This design was run with modified .lib files in place of the original ASAP7 PDK's. Gate delays, capacitances and power were changed (see the excerpt below), so these are not the results of the original ASAP7. The PDK's .lef, .gds and wire RC files are unchanged.

**src/rtl/mem_bus_arbiter.sv**
```systemverilog
// Two-port memory bus arbiter: fetch (port 0) and memory stage (port 1)
// share one memory interface; one transaction is in flight at a time.
//
// Ports:
//   clk, reset           clock, asynchronous active-high reset
//   req_valid/addr/size/strobe/data   per-port request (index 0 = fetch, 1 = mem stage)
//   resp_data_ok, resp_data           per-port completion pulse and read data
//   mem_valid/addr/size/strobe/data   latched request toward memory
//   mem_data_ok, mem_rdata            memory completion and read data
//   grant                             owner index while BUSY
//
// Build option: define MEM_ARB_ROUND_ROBIN_EN to break ties by alternating
// against the last completed owner; otherwise port 1 always wins a tie.
module mem_bus_arbiter #(
    parameter int ADDR_W = 64,
    parameter int DATA_W = 64,
    parameter int STRB_W = DATA_W / 8
) (
    input  logic                   clk,
    input  logic                   reset,
    input  logic [1:0]             req_valid,
    input  logic [1:0][ADDR_W-1:0] req_addr,
    input  logic [1:0][2:0]        req_size,
    input  logic [1:0][STRB_W-1:0] req_strobe,
    input  logic [1:0][DATA_W-1:0] req_data,
    output logic [1:0]             resp_data_ok,
    output logic [DATA_W-1:0]      resp_data,
    output logic                   mem_valid,
    output logic [ADDR_W-1:0]      mem_addr,
    output logic [2:0]             mem_size,
    output logic [STRB_W-1:0]      mem_strobe,
    output logic [DATA_W-1:0]      mem_data,
    input  logic                   mem_data_ok,
    input  logic [DATA_W-1:0]      mem_rdata,
    output logic                   grant
);

    typedef enum logic [1:0] {
        IDLE = 2'b00,
        BUSY = 2'b01
    } state_t;

    state_t state;
    logic   win;
    logic   done;

`ifdef MEM_ARB_ROUND_ROBIN_EN
    logic last_grant;

    // On a tie the port that did not own the bus last time wins.
    always_comb begin
        win = req_valid[1];
        if (req_valid == 2'b11) begin
            win = ~last_grant;
        end
    end
`else
    // Fixed priority: the memory stage beats fetch.
    always_comb begin
        win = req_valid[1];
    end
`endif

    always_ff @(posedge clk or posedge reset) begin
        if (reset) begin
            state      <= IDLE;
            mem_valid  <= 1'b0;
            grant      <= 1'b0;
            mem_addr   <= '0;
            mem_size   <= '0;
            mem_strobe <= '0;
            mem_data   <= '0;
`ifdef MEM_ARB_ROUND_ROBIN_EN
            last_grant <= 1'b0;
`endif
        end else begin
            unique case (state)
                IDLE: begin
                    if (|req_valid) begin
                        state      <= BUSY;
                        mem_valid  <= 1'b1;
                        grant      <= win;
                        mem_addr   <= req_addr[win];
                        mem_size   <= req_size[win];
                        mem_strobe <= req_strobe[win];
                        mem_data   <= req_data[win];
                    end
                end
                BUSY: begin
                    // Request fields stay frozen until memory completes,
                    // even if the requester drops valid.
                    if (mem_data_ok) begin
                        state     <= IDLE;
                        mem_valid <= 1'b0;
`ifdef MEM_ARB_ROUND_ROBIN_EN
                        last_grant <= grant;
`endif
                    end
                end
                default: begin
                    state     <= IDLE;
                    mem_valid <= 1'b0;
                end
            endcase
        end
    end

    // Completion is only forwarded while a transaction is in flight, so a
    // stale response after reset is dropped.
    assign done = mem_valid & mem_data_ok;

    always_comb begin
        resp_data_ok = 2'b00;
        resp_data    = '0;
        if (done) begin
            resp_data_ok = grant ? 2'b10 : 2'b01;
            resp_data    = mem_rdata;
        end
    end

endmodule

```
**config.mk**
```make
export PLATFORM = asap7
export DESIGN_NAME = mem_bus_arbiter
export DESIGN_NICKNAME = d
export VERILOG_FILES = /design/src/rtl/mem_bus_arbiter.sv
export SDC_FILE = /design/constraint.sdc
export NUM_CORES = 1
export LEC_CHECK = 0
export BUFFER_PORTS_ARGS = -buffer_cell BUFx2_ASAP7_75t_R
export CAP_MARGIN = 20
export CORE_MARGIN = 0.75
export CORE_UTILIZATION = 25
export CORNER = TC
export CTS_BUF_LIST = BUFx16f_ASAP7_75t_R
export DETAILED_ROUTE_END_ITERATION = 7
export GPL_TIMING_DRIVEN = 0
export PLACE_DENSITY = 0.58
export SLEW_MARGIN = 20
export SYNTH_ARGS = -nofsm -noshare
export SYNTH_HDL_FRONTEND = slang
export SYNTH_SLANG_ARGS = --single-unit
export TC_NLDM_LIB_FILES = /design/modified/asap7sc7p5t_AO_RVT_TT_nldm_211120.lib /design/modified/asap7sc7p5t_INVBUF_RVT_TT_nldm_220122.lib /design/modified/asap7sc7p5t_OA_RVT_TT_nldm_211120.lib /design/modified/asap7sc7p5t_SIMPLE_RVT_TT_nldm_211120.lib /design/modified/asap7sc7p5t_SEQ_RVT_TT_nldm_220123.lib
```
**constraint.sdc**
```tcl
# times in ps, capacitances in fF
create_clock -name clk -period 500 [get_ports clk]
set_input_delay 25 -clock clk [delete_from_list [all_inputs] [get_ports clk]]
set_output_delay 25 -clock clk [all_outputs]
set_load 0.5 [all_outputs]
```
**asap7_excerpts/config.mk**
```make
# Excerpt of asap7/config.mk
# The design's config.mk overrides what is set with ?=.
export DONT_USE_CELLS          = *x1p*_ASAP7* *xp*_ASAP7*
export DONT_USE_CELLS          += SDF* ICG*
export PLACE_DENSITY ?= 0.60
export MIN_ROUTING_LAYER       ?= M2
export MIN_CLK_ROUTING_LAYER   ?= M4
export MAX_ROUTING_LAYER       ?= M7
```
**asap7_excerpts/tech.lef**
```lef
# Excerpt of asap7/lef/asap7_tech_1x_201209.lef
LAYER M1
  TYPE ROUTING ;
  DIRECTION VERTICAL ;
  PITCH 0.036 ;
  WIDTH 0.018 ;
END M1
LAYER M2
  TYPE ROUTING ;
  DIRECTION HORIZONTAL ;
  WIDTH 0.018 ;
  PITCH 0.045 0.036 ;
END M2
LAYER M3
  TYPE ROUTING ;
  DIRECTION VERTICAL ;
  PITCH 0.036 ;
  WIDTH 0.018 ;
END M3
LAYER M4
  TYPE ROUTING ;
  DIRECTION HORIZONTAL ;
  PITCH 0.048 ;
  WIDTH 0.024 ;
END M4
LAYER M5
  TYPE ROUTING ;
  DIRECTION VERTICAL ;
  PITCH 0.048 ;
  WIDTH 0.024 ;
END M5
LAYER M6
  TYPE ROUTING ;
  DIRECTION HORIZONTAL ;
  PITCH 0.064 ;
  WIDTH 0.032 ;
END M6
LAYER M7
  TYPE ROUTING ;
  DIRECTION VERTICAL ;
  PITCH 0.064 ;
  WIDTH 0.032 ;
  TYPE ROUTING ;
  DIRECTION VERTICAL ;
END M7
# Excerpt of asap7/lef/asap7sc7p5t_28_R_1x_220121a.lef
SITE asap7sc7p5t
  CLASS CORE ;
  SIZE 0.054 BY 0.270 ;
END asap7sc7p5t
```
**asap7_excerpts/setRC.tcl**
```tcl
# Excerpt of asap7/setRC.tcl
# Resistance in kohm and capacitance in fF, per um of wire. Final timing uses extracted values instead.
set_layer_rc -layer M2 -resistance 4.62311E-02 -capacitance 1.84542E-01
set_layer_rc -layer M3 -resistance 3.63251E-02 -capacitance 1.53955E-01
set_layer_rc -layer M4 -resistance 2.03083E-02 -capacitance 1.89434E-01
set_layer_rc -layer M5 -resistance 1.93005E-02 -capacitance 1.71593E-01
set_layer_rc -layer M6 -resistance 1.18619E-02 -capacitance 1.76146E-01
set_layer_rc -layer M7 -resistance 1.25311E-02 -capacitance 1.47030E-01
set_wire_rc -signal -resistance 3.23151E-02 -capacitance 1.73323E-01
set_wire_rc -clock -resistance 5.13971E-02 -capacitance 1.44549E-01
```
**asap7_excerpts/modified/cells.lib**
```liberty
/* modified .lib (not the original values) */
/* Excerpt of the modified library that the flow read. Cells: for some kinds of gate, the type with
   the most instances after synthesis of run 1. Some cells of the worst setup path after synthesis
   of run 1 are included. Some of that path's arcs have their delay table, with only the index
   points near the path's slews and loads. Of an arc's conditions, only those that set its delay on
   the path are kept. Further tables are examples, with their first few index points only. All files
   have the units and conditions of the first. Other cells, attributes and tables are omitted. */
/* /design/modified/asap7sc7p5t_AO_RVT_TT_nldm_211120.lib (modified) */
library (asap7sc7p5t_AO_RVT_TT_nldm_211120) {
  delay_model : table_lookup;
  capacitive_load_unit (1,ff);
  leakage_power_unit : "1pW";
  time_unit : "1ps";
  voltage_unit : "1V";
  input_threshold_pct_fall : 50;
  input_threshold_pct_rise : 50;
  nom_voltage : 0.7;
  output_threshold_pct_fall : 50;
  output_threshold_pct_rise : 50;
  slew_lower_threshold_pct_fall : 10;
  slew_lower_threshold_pct_rise : 10;
  slew_upper_threshold_pct_fall : 90;
  slew_upper_threshold_pct_rise : 90;
  lu_table_template (delay_template_7x7_x1) {
    variable_1 : input_net_transition;
    variable_2 : total_output_net_capacitance;
  }
  cell (AO21x1_ASAP7_75t_R) {
    area : 0.08748;
    leakage_power () {
      value : 123.76;
    }
    pin (Y) {
      direction : output;
      function : "(A1 * A2) + (B)";
      timing () {
        related_pin : "A1";
        timing_sense : positive_unate;
        timing_type : combinational;
        cell_rise (delay_template_7x7_x1) {
          index_1 ("5, 10, 20");
          index_2 ("0.72, 1.44");
          values ( \
            "16.8285, 20.1315", \
            "17.9467, 21.2481", \
            "20.0007, 23.3056" \
          );
        }
      }
    }
    pin (A1) {
      direction : input;
      capacitance : 0.43926;
    }
    pin (A2) {
      direction : input;
      capacitance : 0.450316;
    }
    pin (B) {
      direction : input;
      capacitance : 0.450882;
    }
  }
}
/* /design/modified/asap7sc7p5t_INVBUF_RVT_TT_nldm_220122.lib (modified) */
library (asap7sc7p5t_INVBUF_RVT_TT_nldm_211120) {
  lu_table_template (delay_template_7x7_x1) {
    variable_1 : input_net_transition;
    variable_2 : total_output_net_capacitance;
  }
  cell (BUFx3_ASAP7_75t_R) {
    area : 0.08748;
    leakage_power () {
      value : 268.073;
    }
    pin (Y) {
      direction : output;
      function : "A";
      timing () {
        related_pin : "A";
        timing_sense : positive_unate;
        timing_type : combinational;
        cell_fall (delay_template_7x7_x1) {
          index_1 ("10, 20");
          index_2 ("1.44, 2.88");
          values ( \
            "19.7995, 22.2117", \
            "23.7843, 26.1753" \
          );
        }
      }
    }
    pin (A) {
      direction : input;
      capacitance : 0.535152;
    }
  }
  cell (INVx1_ASAP7_75t_R) {
    area : 0.04374;
    leakage_power () {
      value : 50.1356;
    }
    pin (Y) {
      direction : output;
      function : "!A";
    }
    pin (A) {
      direction : input;
      capacitance : 0.545537;
    }
  }
  cell (INVx4_ASAP7_75t_R) {
    area : 0.08748;
    pin (Y) {
      direction : output;
      function : "!A";
      timing () {
        related_pin : "A";
        timing_sense : negative_unate;
        timing_type : combinational;
        cell_fall (delay_template_7x7_x1) {
          index_1 ("40, 80, 160");
          index_2 ("2.88, 5.76, 11.52");
          values ( \
            "16.4939, 22.6265, 31.7087", \
            "21.4717, 29.9601, 42.5679", \
            "27.7172, 39.334, 56.6882" \
          );
        }
      }
    }
    pin (A) {
      direction : input;
      capacitance : 2.05608;
    }
  }
}
/* /design/modified/asap7sc7p5t_OA_RVT_TT_nldm_211120.lib (modified) */
library (asap7sc7p5t_OA_RVT_TT_nldm_211120) {
  lu_table_template (delay_template_7x7_x1) {
    variable_1 : input_net_transition;
    variable_2 : total_output_net_capacitance;
  }
  power_lut_template (power_template_7x7_x1) {
    variable_1 : input_transition_time;
    variable_2 : total_output_net_capacitance;
  }
  cell (OA211x2_ASAP7_75t_R) {
    area : 0.11664;
    leakage_power () {
      value : 163.199;
    }
    pin (Y) {
      direction : output;
      function : "(A1 * B * C) + (A2 * B * C)";
      timing () {
        related_pin : "B";
        timing_sense : positive_unate;
        timing_type : combinational;
        when : "(A1 * A2 * C)";
        cell_fall (delay_template_7x7_x1) {
          index_1 ("10, 20");
          index_2 ("1.44, 2.88");
          values ( \
            "48.6227, 53.9591", \
            "52.9793, 58.2899" \
          );
        }
      }
      internal_power () {
        related_pin : "C";
        when : "(!A1 * A2 * B)";
        rise_power (power_template_7x7_x1) {
          index_1 ("5, 10, 20");
          index_2 ("1.44, 2.88");
          values ( \
            "0.217117, 0.224248", \
            "0.214843, 0.222135", \
            "0.213223, 0.219956" \
          );
        }
      }
    }
    pin (A1) {
      direction : input;
      capacitance : 0.361188;
    }
    pin (A2) {
      direction : input;
      capacitance : 0.382512;
    }
    pin (B) {
      direction : input;
      capacitance : 0.291421;
    }
    pin (C) {
      direction : input;
      capacitance : 0.299296;
    }
  }
}
/* /design/modified/asap7sc7p5t_SIMPLE_RVT_TT_nldm_211120.lib (modified) */
library (asap7sc7p5t_SIMPLE_RVT_TT_nldm_211120) {
  lu_table_template (delay_template_7x7_x1) {
    variable_1 : input_net_transition;
    variable_2 : total_output_net_capacitance;
  }
  power_lut_template (power_template_7x7_x1) {
    variable_1 : input_transition_time;
    variable_2 : total_output_net_capacitance;
  }
  cell (AND3x1_ASAP7_75t_R) {
    area : 0.08748;
    leakage_power () {
      value : 93.7068;
    }
    pin (Y) {
      direction : output;
      function : "(A * B * C)";
      timing () {
        related_pin : "A";
        timing_sense : positive_unate;
        timing_type : combinational;
        cell_rise (delay_template_7x7_x1) {
          index_1 ("5, 10, 20");
          index_2 ("0.72, 1.44, 2.88");
          values ( \
            "35.4832, 41.6107, 52.0898", \
            "37.5824, 43.7865, 54.1453", \
            "42.2255, 48.2512, 58.712" \
          );
        }
      }
    }
    pin (A) {
      direction : input;
      capacitance : 0.607448;
    }
    pin (B) {
      direction : input;
      capacitance : 0.569605;
    }
    pin (C) {
      direction : input;
      capacitance : 0.568859;
    }
  }
  cell (NAND2x1_ASAP7_75t_R) {
    area : 0.08748;
    leakage_power () {
      value : 125.905;
    }
    pin (Y) {
      direction : output;
      function : "(!A) + (!B)";
      timing () {
        related_pin : "A";
        timing_sense : negative_unate;
        timing_type : combinational;
        cell_rise (delay_template_7x7_x1) {
          index_1 ("5, 10");
          index_2 ("0.72, 1.44, 2.88");
          values ( \
            "10.2733, 13.2079, 18.9316", \
            "11.9716, 15.0025, 20.707" \
          );
        }
      }
    }
    pin (A) {
      direction : input;
      capacitance : 0.940674;
    }
    pin (B) {
      direction : input;
      capacitance : 0.940814;
    }
  }
  cell (OR4x1_ASAP7_75t_R) {
    area : 0.10206;
    leakage_power () {
      value : 89.7152;
    }
    pin (Y) {
      direction : output;
      function : "(A) + (B) + (C) + (D)";
      timing () {
        related_pin : "A";
        timing_sense : positive_unate;
        timing_type : combinational;
        cell_fall (delay_template_7x7_x1) {
          index_1 ("10, 20, 40");
          index_2 ("0.72, 1.44, 2.88");
          values ( \
            "39.7042, 44.6692, 52.7341", \
            "42.547, 47.523, 55.556", \
            "49.5408, 54.4815, 62.4517" \
          );
        }
      }
      internal_power () {
        related_pin : "D";
        rise_power (power_template_7x7_x1) {
          index_1 ("5, 10, 20");
          index_2 ("0.72, 1.44");
          values ( \
            "0.110624, 0.115176", \
            "0.107088, 0.111423", \
            "0.102522, 0.105673" \
          );
        }
      }
    }
    pin (A) {
      direction : input;
      capacitance : 0.560404;
    }
    pin (B) {
      direction : input;
      capacitance : 0.518744;
    }
    pin (C) {
      direction : input;
      capacitance : 0.51491;
    }
    pin (D) {
      direction : input;
      capacitance : 0.533198;
    }
  }
  cell (TIEHIx1_ASAP7_75t_R) {
    area : 0.04374;
    leakage_power () {
      value : 1.20126;
    }
    pin (H) {
      direction : output;
      function : "1";
    }
  }
}
/* /design/modified/asap7sc7p5t_SEQ_RVT_TT_nldm_220123.lib (modified) */
library (asap7sc7p5t_SEQ_RVT_TT_nldm_220123) {
  lu_table_template (delay_template_7x7) {
    variable_1 : input_net_transition;
    variable_2 : total_output_net_capacitance;
  }
  power_lut_template (passive_power_template_7x1) {
    variable_1 : input_transition_time;
  }
  cell (DFFASRHQNx1_ASAP7_75t_R) {
    area : 0.37908;
    leakage_power () {
      value : 424.176;
    }
    pin (QN) {
      direction : output;
      function : "IQN";
      timing () {
        related_pin : "CLK";
        timing_sense : non_unate;
        timing_type : rising_edge;
        cell_rise (delay_template_7x7) {
          index_1 ("5, 10");
          index_2 ("2.88, 5.76");
          values ( \
            "76.7019, 93.3483", \
            "78.7419, 95.3893" \
          );
        }
      }
    }
    pin (CLK) {
      direction : input;
      capacitance : 0.370319;
      internal_power () {
        when : "(!D * !RESETN * !SETN * !QN)";
        rise_power (passive_power_template_7x1) {
          index_1 ("5, 10, 20");
          values ( \
            "0.240313, 0.237697, 0.233305" \
          );
        }
      }
    }
    pin (D) {
      direction : input;
      capacitance : 0.449343;
    }
    pin (RESETN) {
      direction : input;
      capacitance : 0.591832;
    }
    pin (SETN) {
      direction : input;
      capacitance : 0.86356;
    }
    ff (IQN,IQNN) {
      clear : "!SETN";
      clocked_on : "CLK";
      next_state : "!D";
      preset : "!RESETN";
    }
  }
}
```
# results with the modified .lib
Cells and area after synthesis of run 1, for the excerpt's cell types
Instances and area: NAND2x1 (count 142, area 12.422 µm²); DFFASRHQNx1 (count 141, area 53.450 µm²); INVx1 (count 141, area 6.167 µm²); OA211x2 (count 139, area 16.213 µm²); OR4x1 (count 139, area 14.186 µm²); BUFx3 (count 108, area 9.448 µm²); AND3x1 (count 66, area 5.774 µm²); AO21x1 (count 1, area 0.087 µm²); INVx4 (count 1, area 0.087 µm²); TIEHIx1 (count 1, area 0.044 µm²); types not in the excerpt (8) (count 127, area 10.556 µm²); all cells (count 1006, area 128.435 µm²).

Slew, load and delay along the worst setup path after synthesis of run 1
No wires, ideal clock.

Kind: reg-to-reg. Launch clock arrival: 0.0 ps.

Arcs: DFFASRHQNx1 (arc CLK -> QN, edges rise -> rise, input transition 0.0 ps, fanout 4, load 4.36 fF, cell delay 83.2 ps); INVx4 (arc A -> Y, edges rise -> fall, input transition 60.9 ps, fanout 10, load 5.11 fF, cell delay 24.8 ps); BUFx6f (arc A -> Y, edges fall -> fall, input transition 28.1 ps, fanout 10, load 5.03 fF, cell delay 27.4 ps); BUFx2 (arc A -> Y, edges fall -> fall, input transition 11.8 ps, fanout 10, load 5.57 fF, cell delay 31.1 ps); OR4x1 (arc A -> Y, edges fall -> fall, input transition 24.9 ps, fanout 1, load 0.29 fF, cell delay 41.3 ps); OA211x2 (arc B -> Y, edges fall -> fall, input transition 13.4 ps, fanout 1, load 0.54 fF, cell delay 46.8 ps); BUFx3 (arc A -> Y, edges fall -> fall, input transition 16.5 ps, fanout 1, load 0.45 fF, cell delay 20.7 ps).

Data arrival time: 275.3 ps. Data required time: 490.8 ps. Setup slack: 215.5 ps.

# results with the modified .lib
==> impl_metrics.csv, run 1 <==
group,metric,value,unit
final_layout,stdcell_area,188.5,um^2
setup_path,required,475,ps
route,first_pass_iters,4,
cts,cts.repair.resized,0,
hold_path,hold_path.startpoint,"req_addr[78]",
sta,drv_slew,0,
synth,synth.avg_cell_area,0.1277,um^2
die,core-area,507.0,um^2
sta,final-setup-viol-count,0,
die,fp.dieW,24.17,um
setup_path,cp_max_fo,10,
synth,synth_cell_type_count,18,
sta,period_share,86.19,%
final_layout,layout_commonest_cell,"BUFx2",
sta,skew,21.35,ps
die,die-height,24.17,um
synth,yosysWarningCount,1,
placed_design,hpwlAfterDp,3.709,mm
global_route,grt_usage,9.562,%
cts,numCtsBuffers,17,
synth,yosysTopAreaCellShare,41.62,%
sta,rsz0062_at_grt,"false",
route,wl,4.662,mm
synth,synth-compound-area-share,12.86,%
die,dieArea,583.9,um^2
sta,fmaxAchievable,2.320,GHz
placed_design,place_congestion,0.6145,
power,p_leak,183.4,nW
synth,netlist_top_cells_area,"DFFASRHQNx1, OA211x2, OR4x1, NAND2x1, BUFx3",
final_layout,nNetsFinal,2071,
synth,ys_async_sr_fraction,100.0,%
route,antenna_left,0,
route,vias_per_cell,6.535,
placed_design,placed_cell_area,180.9,um^2
route,dr.first_iter.drc_count,179,
placed_design,portBuffers,551,
final_layout,mostFrequentLayoutCells,"BUFx2, INVx1, NAND2x1",
outcome,status,"finished, final reports clean",
power,power_density,8530,mW/mm^2
placed_design,place_ws,148.4,ps
cts,cts.sinks,141,
synth,ys_ff_latch,141,
route,wl_per_cell,2.450,um
sta,finalSetupTns,0,ps
cts,clk-insertion-delay-late,77,ps
setup_path,startpoint,"mem_valid",
synth,synth-simple-area-share,25.28,%
final_layout,drive_above_1_share,55.44,%
synth,synth_comb_area_leader,"simple AND/OR/NAND/NOR gates",
global_route,first_global_vias,11990,
final_layout,synthToLayoutAreaGrowth,46.75,%
setup_path,critPathLaunchType,"flip-flop",
sta,fin_crit,431.0,ps
synth,synth_fa_ha_area_share,0,%
die,rows,83,
global_route,grt_first_pass_wirelength,6.829,mm
synth,synth_xor_area_share,0,%
cts,cts.clk_slew.worst_paths,14,ps
synth,yosysSeqAreaShare,41.62,%
setup_path,crit_arrival,406,ps
setup_path,r2r-start,"mem_valid",
sta,maxSlewHeadroom,75.58,%
hold_path,hold_class,"input port to flip-flop",
synth,synthFlopType,"DFFASRHQNx1",
job,max_cap_violations,0,
cts,tritoncts,"built",
die,io_pins,554,
sta,tightest_slew,78.14,ps
sta,finalWorstSetupSlack,69.05,ps
global_route,grt_max_degree,43,
cts,clock-root-buffer,"BUFx16f",
final_layout,num_antenna_cells,0,
synth,yosys.area.top_type,"DFFASRHQNx1",
global_route,grt_overflow,0,
setup_path,endpoint_kind,"output pin",
die,initial_core_util,25.33,%
final_layout,final_core_util,37.17,%
synth,syn_inst,1006,
route,drc_errors,0,
synth,mappedNetlistArea,128.4,um^2
sta,hold_viol_final,0,
cts,cts_buffer_depth,2,
power,ir_drop,2.894,mV
route,vias,12440,
setup_path,crit_type,"flip-flop to output pin",
cts,cts_max_level,4,
[cell usage after synthesis (2+ instances only)]
cell	instances
AND3x1	66
BUFx12f	2
BUFx2	105
BUFx3	108
BUFx4f	11
BUFx6f	5
DFFASRHQNx1	141
INVx1	141
NAND2x1	142
OA211x2	139
OR4x1	139
[sequential cells by signal, indices dropped and copies added, names as in the netlist]
name and count:
mem_data 64, mem_strobe 8, grant 1, mem_valid 1
mem_addr 64, mem_size 3
[kinds of logic after synthesis]
logic type / count (synthesis)
buffers and inverters: 374
AOI/OAI and AO/OA: 142
DFF: 141
other: 1
and+or+nand+nor: 348
[final timing paths]
kind	slack, ps	endpoint	cells past startpoint
setup reg to reg	143	mem_data[0]	6
hold / removal	5	mem_addr[14]	3
max in group asynchronous	378	mem_addr[43]	6
min in group asynchronous	8	mem_data[41]	4
setup / recovery	69	resp_data[52]	6
hold reg to reg	82	grant	2
[metal layers]
layer | GRT usage [%] | up-vias | wire (um)
M1 | - | 4574 | -
M2 | 20.98 | 6430 | 1739
M3 | 16.51 | 1030 | 1920
M4 | 5.421 | 402 | 609
M5 | 4.696 | 0 | 391
M6 | 0 | 0 | 0
M7 | 0 | - | 0
[worst max-delay path: stages (launching register included)]
cell and delay [ps]:
DFFASRHQNx1 98, INVx4 40, BUFx6f 35, BUFx2 41
BUFx3 39, AND3x1 46, BUFx2 22
[final cells by class]
class | instances | area, um^2
Fill cell | 2615 | 318.6
Sequential cell | 141 | 53.45
Multi-Input combinational cell | 490 | 48.99
Timing Repair Buffer | 559 | 41.74
Buffer | 231 | 19.64
Clock buffer | 20 | 6.415
Inverter | 143 | 6.357
Tie cell | 141 | 6.167
Tap cell | 166 | 4.841
Clock inverter | 12 | 0.8748
[power by group]
part	leakage, nW	switching [mW]	internal, mW
Sequential	39.3	0.0518	0.366
Clock	14.3	0.141	0.433
Combinational	130	0.178	0.438
Total	183	0.371	1.24
[through the flow]
stage	std cells	total power [mW]	hold WS (ps)
6_report	1903	1.608	5.032
3_5_place_dp	1867	1.039	39.62
4_1_cts	1902	1.620	4.144
3_3_place_gp	1863	1.038	62.77
5_1_grt	1903	1.662	0.6071
2_1_floorplan	1146	0.8010	34.69
[timing repair]
item	in CTS	in global routing
setup buffers	0	0
hold buffers	3	1
endpoints found under the hold margin	17	1
Power figures use the tool's default switching activity.
==> run 2, diff against run 1 <==
Settings changed: CELL_PAD_IN_SITES_DETAIL_PLACEMENT set to 0, CELL_PAD_IN_SITES_GLOBAL_PLACEMENT set to 1, PLACE_DENSITY 0.58 to 0.71, SLEW_MARGIN 20 to 10.
# results with the modified .lib
==> impl_metrics.csv, run 2 (same netlist as run 1, synthesis figures left out) <==
group,metric,value,unit
cts,clock-root-buffer,"BUFx16f",
cts,clk-insertion-delay-late,63,ps
global_route,grt_max_degree,40,
route,wl_per_cell,2.421,um
sta,hold_viol_final,0,
die,rows,83,
setup_path,required,475,ps
route,first_pass_iters,3,
global_route,grt_first_pass_wirelength,6.748,mm
die,initial_core_util,25.33,%
final_layout,synthToLayoutAreaGrowth,46.45,%
route,wl,4.603,mm
setup_path,cp_slowest_cell,"DFFASRHQNx1",
cts,cts.sinks,141,
route,drc_errors,0,
final_layout,drive_above_1_share,55.45,%
cts,cts_max_level,4,
die,die-height,24.17,um
sta,fin_crit,414.1,ps
setup_path,max_stage_delay,96,ps
placed_design,hpwlAfterDp,3.663,mm
final_layout,seq_area,53.45,um^2
power,power_density,8526,mW/mm^2
cts,hold_buffers,3,
sta,final-setup-viol-count,0,
die,core-area,507.0,um^2
die,dieArea,583.9,um^2
final_layout,fin_cells,1901,
cts,tritoncts,"built",
setup_path,cp_max_fo,10,
route,dr.first_iter.drc_count,274,
cts,cts_setup_buffers,0,
placed_design,place_congestion,0.6002,
setup_path,crit_top_cell,"BUFx2",
sta,finalWorstSetupSlack,85.94,ps
route,wl_m3,1.824,mm
final_layout,reg_top3,"mem_addr (64), mem_data (64), mem_strobe (8)",
route,highest_layer,"M5",
route,vias,12310,
final_layout,fill_cells,2632,
hold_path,hold_class,"input port to flip-flop",
sta,drv_slew,0,
cts,cts.repair.resized,0,
cts,cts_buffer_depth,2,
cts,cts.clk_slew.worst_paths,12,ps
die,io_pins,554,
sta,hold_slack,12.53,ps
final_layout,nNetsFinal,2069,
setup_path,crit_type,"flip-flop to output pin",
final_layout,multi_input_area,48.99,um^2
setup_path,crit_arrival,389,ps
final_layout,layout_commonest_cell,"BUFx2",
power,ir_drop,3.485,mV
setup_path,cp_cell_sequence,"INVx4, BUFx6f, BUFx2, BUFx3, AND3x1, BUFx2",
final_layout,num_antenna_cells,0,
setup_path,critPathLaunchType,"flip-flop",
placed_design,place_inst,1866,
sta,period_share,82.81,%
route,antenna_left,0,
job,max_cap_violations,0,
sta,fmaxAchievable,2.415,GHz
sta,tightest_slew,104.6,ps
sta,rsz0062_at_grt,"false",
placed_design,portBuffers,551,
sta,maxSlewHeadroom,67.32,%
outcome,status,"finished, final reports clean",
setup_path,endpoint_kind,"output pin",
route,dr_wl_m4,618,um
power,p_leak,182.7,nW
global_route,first_global_vias,11850,
final_layout,mostFrequentLayoutCells,"BUFx2, INVx1, NAND2x1",
global_route,grt_overflow,0,
die,fp.dieW,24.17,um
cts,numCtsBuffers,17,
global_route,grt_usage,9.455,%
placed_design,place_ws,150.5,ps
route,drt-m2-wl,1.745,mm
route,vias_per_cell,6.476,
sta,skew,5.349,ps
-- run 2: cell types whose count changed in the layout (fill, tap and decap cells not counted), sizes merged --
cell	previous run	this run
BUF	810	808
-- run 2: critical path, delay by kind of cell, from the launching register on --
family / cells / cell delay, ps
AND/OR/NAND/NOR: 1 / 49
buffers and inverters: 5 / 176
flip-flops: 1 / 96
-- run 2: stage by stage --
step	power, mW	cell area, um^2	setup TNS, ps	utilization (%)
3_3_place_gp	1.039	179.6	-15373	35.41
2_1_floorplan	0.8010	134.6	0	-
5_1_grt	1.661	188.1	0	37.10
6_report	1.604	188.1	0	37.10
3_5_place_dp	1.038	180.6	0	35.61
4_1_cts	1.619	188.1	0	37.10
-- run 2: worst paths after layout --
| path | startpoint | to | slack, ps | depth (start not counted) |
|---|---|---|---|---|
| worst max-delay path | mem_valid | resp_data[54] | 86 | 6 |
| worst min-delay path | req_valid[0] | grant | 13 | 4 |
| worst max register to register | mem_valid | mem_data[19] | 162 | 6 |
| worst min register to register | grant | grant | 82 | 2 |
| max in group asynchronous | reset | mem_addr[33] | 348 | 6 |
| min in group asynchronous | reset | mem_data[10] | 18 | 4 |
-- run 2: where the power goes --
part | internal [mW] | total, mW | switching (mW)
Clock | 0.432 | 0.572 | 0.140
Combinational | 0.437 | 0.613 | 0.176
Sequential | 0.366 | 0.419 | 0.0521
-- run 2: final cells by class --
cell class | count | share of cell area [%]
timing repair buffer | 557 | 21.98
multi-input combinational | 490 | 26.04
clock inverter | 12 | 0.4728
inverter | 143 | 3.380
sequential | 141 | 28.42
tie | 141 | 3.279
tap | 166 | 2.573
clock buffer | 20 | 3.411
buffer | 231 | 10.44
-- run 2: routing by layer --
layer  global-route usage (%)  up-vias
M5                      4.974        0
M1                          -     4570
M7                          0        -
M3                      15.75      980
M4                      5.825      364
M6                          0        0
M2                      20.72     6397
==> run 3, diff against run 2 <==
Settings changed: ABC_AREA set to 1, PLACE_DENSITY 0.71 to 0.7.
Clock period 500 ps to 420 ps, I/O delays scaled along.
# results with the modified .lib
==> impl_metrics.csv, run 3 <==
group,metric,value,unit
cts,tritoncts,"built",
final_layout,layout_commonest_cell,"BUFx2",
sta,tightest_slew,105.4,ps
synth,synth_cell_type_count,16,
final_layout,fin_cells,2482,
route,wl_per_cell,1.925,um
cts,clock-root-buffer,"BUFx16f",
die,io_pins,554,
sta,hold_viol_final,0,
setup_path,ff2ff_setup_slack,126,ps
sta,fin_crit,326.4,ps
synth,yosys.area.top_type,"DFFASRHQNx1",
sta,hold_slack,1.113,ps
setup_path,reg2regPathDepth,7,
final_layout,synthToLayoutAreaGrowth,64.89,%
setup_path,reg2reg_to,"mem_data[29]",
cts,cts.sinks,141,
synth,synth.avg_cell_area,0.1232,um^2
sta,skew,12.47,ps
synth,mappedNetlistArea,141.0,um^2
sta,fmaxAchievable,3.064,GHz
job,max_cap_violations,0,
synth,ys_async_sr_fraction,100.0,%
route,antenna_left,0,
global_route,grt_usage,9.151,%
sta,final-setup-viol-count,0,
synth,yosys-top-cells-count,"AOI21x1, INVx1, DFFASRHQNx1, NAND2x1, AND3x1",
setup_path,crit_type,"flip-flop to output pin",
cts,cts_max_level,4,
hold_path,min_to,"mem_addr[22]",
cts,cts.clk_slew.worst_paths,12,ps
power,p_leak,212.0,nW
route,drc_errors,0,
synth,netlist_top_cells_area,"DFFASRHQNx1, AOI21x1, INVx1, NAND2x1, AND3x1",
synth,yosysWarningCount,1,
placed_design,place_inst,2013,
global_route,grt_overflow,0,
hold_path,hold_path.startpoint,"req_addr[86]",
setup_path,r2r-start,"mem_valid",
die,core-area,556.9,um^2
route,dr.first_iter.drc_count,149,
final_layout,num_antenna_cells,0,
route,vias_per_cell,5.830,
final_layout,nNetsFinal,2642,
route,wl,4.779,mm
setup_path,critPathLaunchType,"flip-flop",
route,vias,14470,
global_route,first_global_vias,14290,
synth,synthFlopType,"DFFASRHQNx1",
setup_path,crit_top_cell,"BUFx6f",
synth,ys_ff_latch,141,
cts,cts_buffer_depth,2,
cts,clk-insertion-delay-late,69,ps
sta,maxSlewHeadroom,67.07,%
cts,numCtsBuffers,17,
sta,period_share,77.72,%
die,rows,87,
placed_design,place_congestion,0.5871,
die,die-height,25.25,um
outcome,status,"finished, final reports clean",
synth,synth_most_common_cell,"AOI21x1",
final_layout,drive_above_1_share,48.48,%
setup_path,required,399,ps
route,first_pass_iters,3,
placed_design,portBuffers,551,
setup_path,endpoint_kind,"output pin",
setup_path,max_stage_delay,68,ps
final_layout,reg_top3,"mem_addr (64), mem_data (64), mem_strobe (8)",
sta,drv_slew,0,
synth,syn_inst,1145,
setup_path,cp_max_fo,10,
setup_path,cp_cell_sequence,"BUFx6f, INVx2, BUFx6f, BUFx6f, AND3x1, BUFx2",
synth,yosysSeqAreaShare,37.90,%
hold_path,hold_class,"input port to flip-flop",
synth,yosysTopAreaCellShare,37.90,%
global_route,grt_max_degree,45,
die,fp.dieW,25.25,um
power,ir_drop,3.874,mV
setup_path,crit_arrival,305,ps
power,power_density,11220,mW/mm^2
placed_design,hpwlAfterDp,3.687,mm
global_route,grt_first_pass_wirelength,7.403,mm
hold_path,holdPathStages,6,
die,dieArea,637.7,um^2
sta,rsz0062_at_grt,"false",
final_layout,mostFrequentLayoutCells,"BUFx2, AOI21x1, INVx1",
die,initial_core_util,25.33,%
setup_path,cp_slowest_cell,"DFFASRHQNx1",
run 3: routing by layer:
| layer | global-route usage [%] | routed length (um) | vias to the layer above |
|---|---|---|---|
| M1 | - | - | 5714 |
| M5 | 3.003 | 240 | 2 |
| M2 | 18.93 | 1686 | 7458 |
| M7 | 0 | 0 | - |
| M6 | 0 | 0 | 0 |
| M4 | 5.424 | 659 | 274 |
| M3 | 17.63 | 2191 | 1021 |
run 3: area by class of cell:
type	instances	area (um^2)
Tie cell	141	6.167
Clock buffer	20	6.415
Sequential cell	141	53.45
Fill cell	2830	324.3
Inverter	284	12.51
Tap cell	174	5.074
Multi-Input combinational cell	628	67.24
Buffer	91	7.844
Timing Repair Buffer	991	72.99
Clock inverter	12	0.8748
run 3: through the flow:
stage | power, mW | area (um^2) | setup WS, ps | setup TNS (ps) | utilization, %
global placement | 1.799 | 192.4 | -197.2 | -25684 | 34.55
global route | 2.721 | 232.6 | 77.47 | 0 | 41.76
finish | 2.610 | 232.6 | 93.59 | 0 | 41.76
floorplan | 1.306 | 147.2 | 6.910 | 0 | -
detailed placement | 1.809 | 193.4 | 138.6 | 0 | 34.73
CTS | 2.628 | 230.6 | 95.65 | 0 | 41.41
run 3: worst max-delay path, delay by kind of cell, from the launching register on:
kind	cells	cell delay, ps
buf+inv	5	124
flops	1	68
simple gates	1	41
run 3: worst max path at each step:
| stage | from | end | slack [ps] |
|---|---|---|---|
| floorplan | reset | grant | 7 |
| global placement | reset | mem_addr[31] | -197 |
| detailed placement | mem_valid | mem_data[22] | 139 |
| CTS | mem_valid | resp_data[45] | 96 |
| global route | mem_valid | resp_data[45] | 77 |
| finish | mem_valid | resp_data[45] | 94 |
run 3: cell families after synthesis:
group / share of synthesized area, %
AO/OA/AOI/OAI: 34.63
buffers and inverters: 14.40
AND/OR/NAND/NOR: 13.05
flip-flops: 37.90
other: 0.03101
run 3: what timing repair did:
item,CTS,global route
setup buffers,0,0
resized for setup,0,0
hold buffers,410,27
hold endpoints to repair,173,10
run 3: where the power goes:
group | switching (mW) | internal, mW | leakage (nW)
Sequential | 0.0444 | 0.593 | 37.9
Clock | 0.171 | 0.514 | 14.3
Combinational | 0.550 | 0.738 | 160
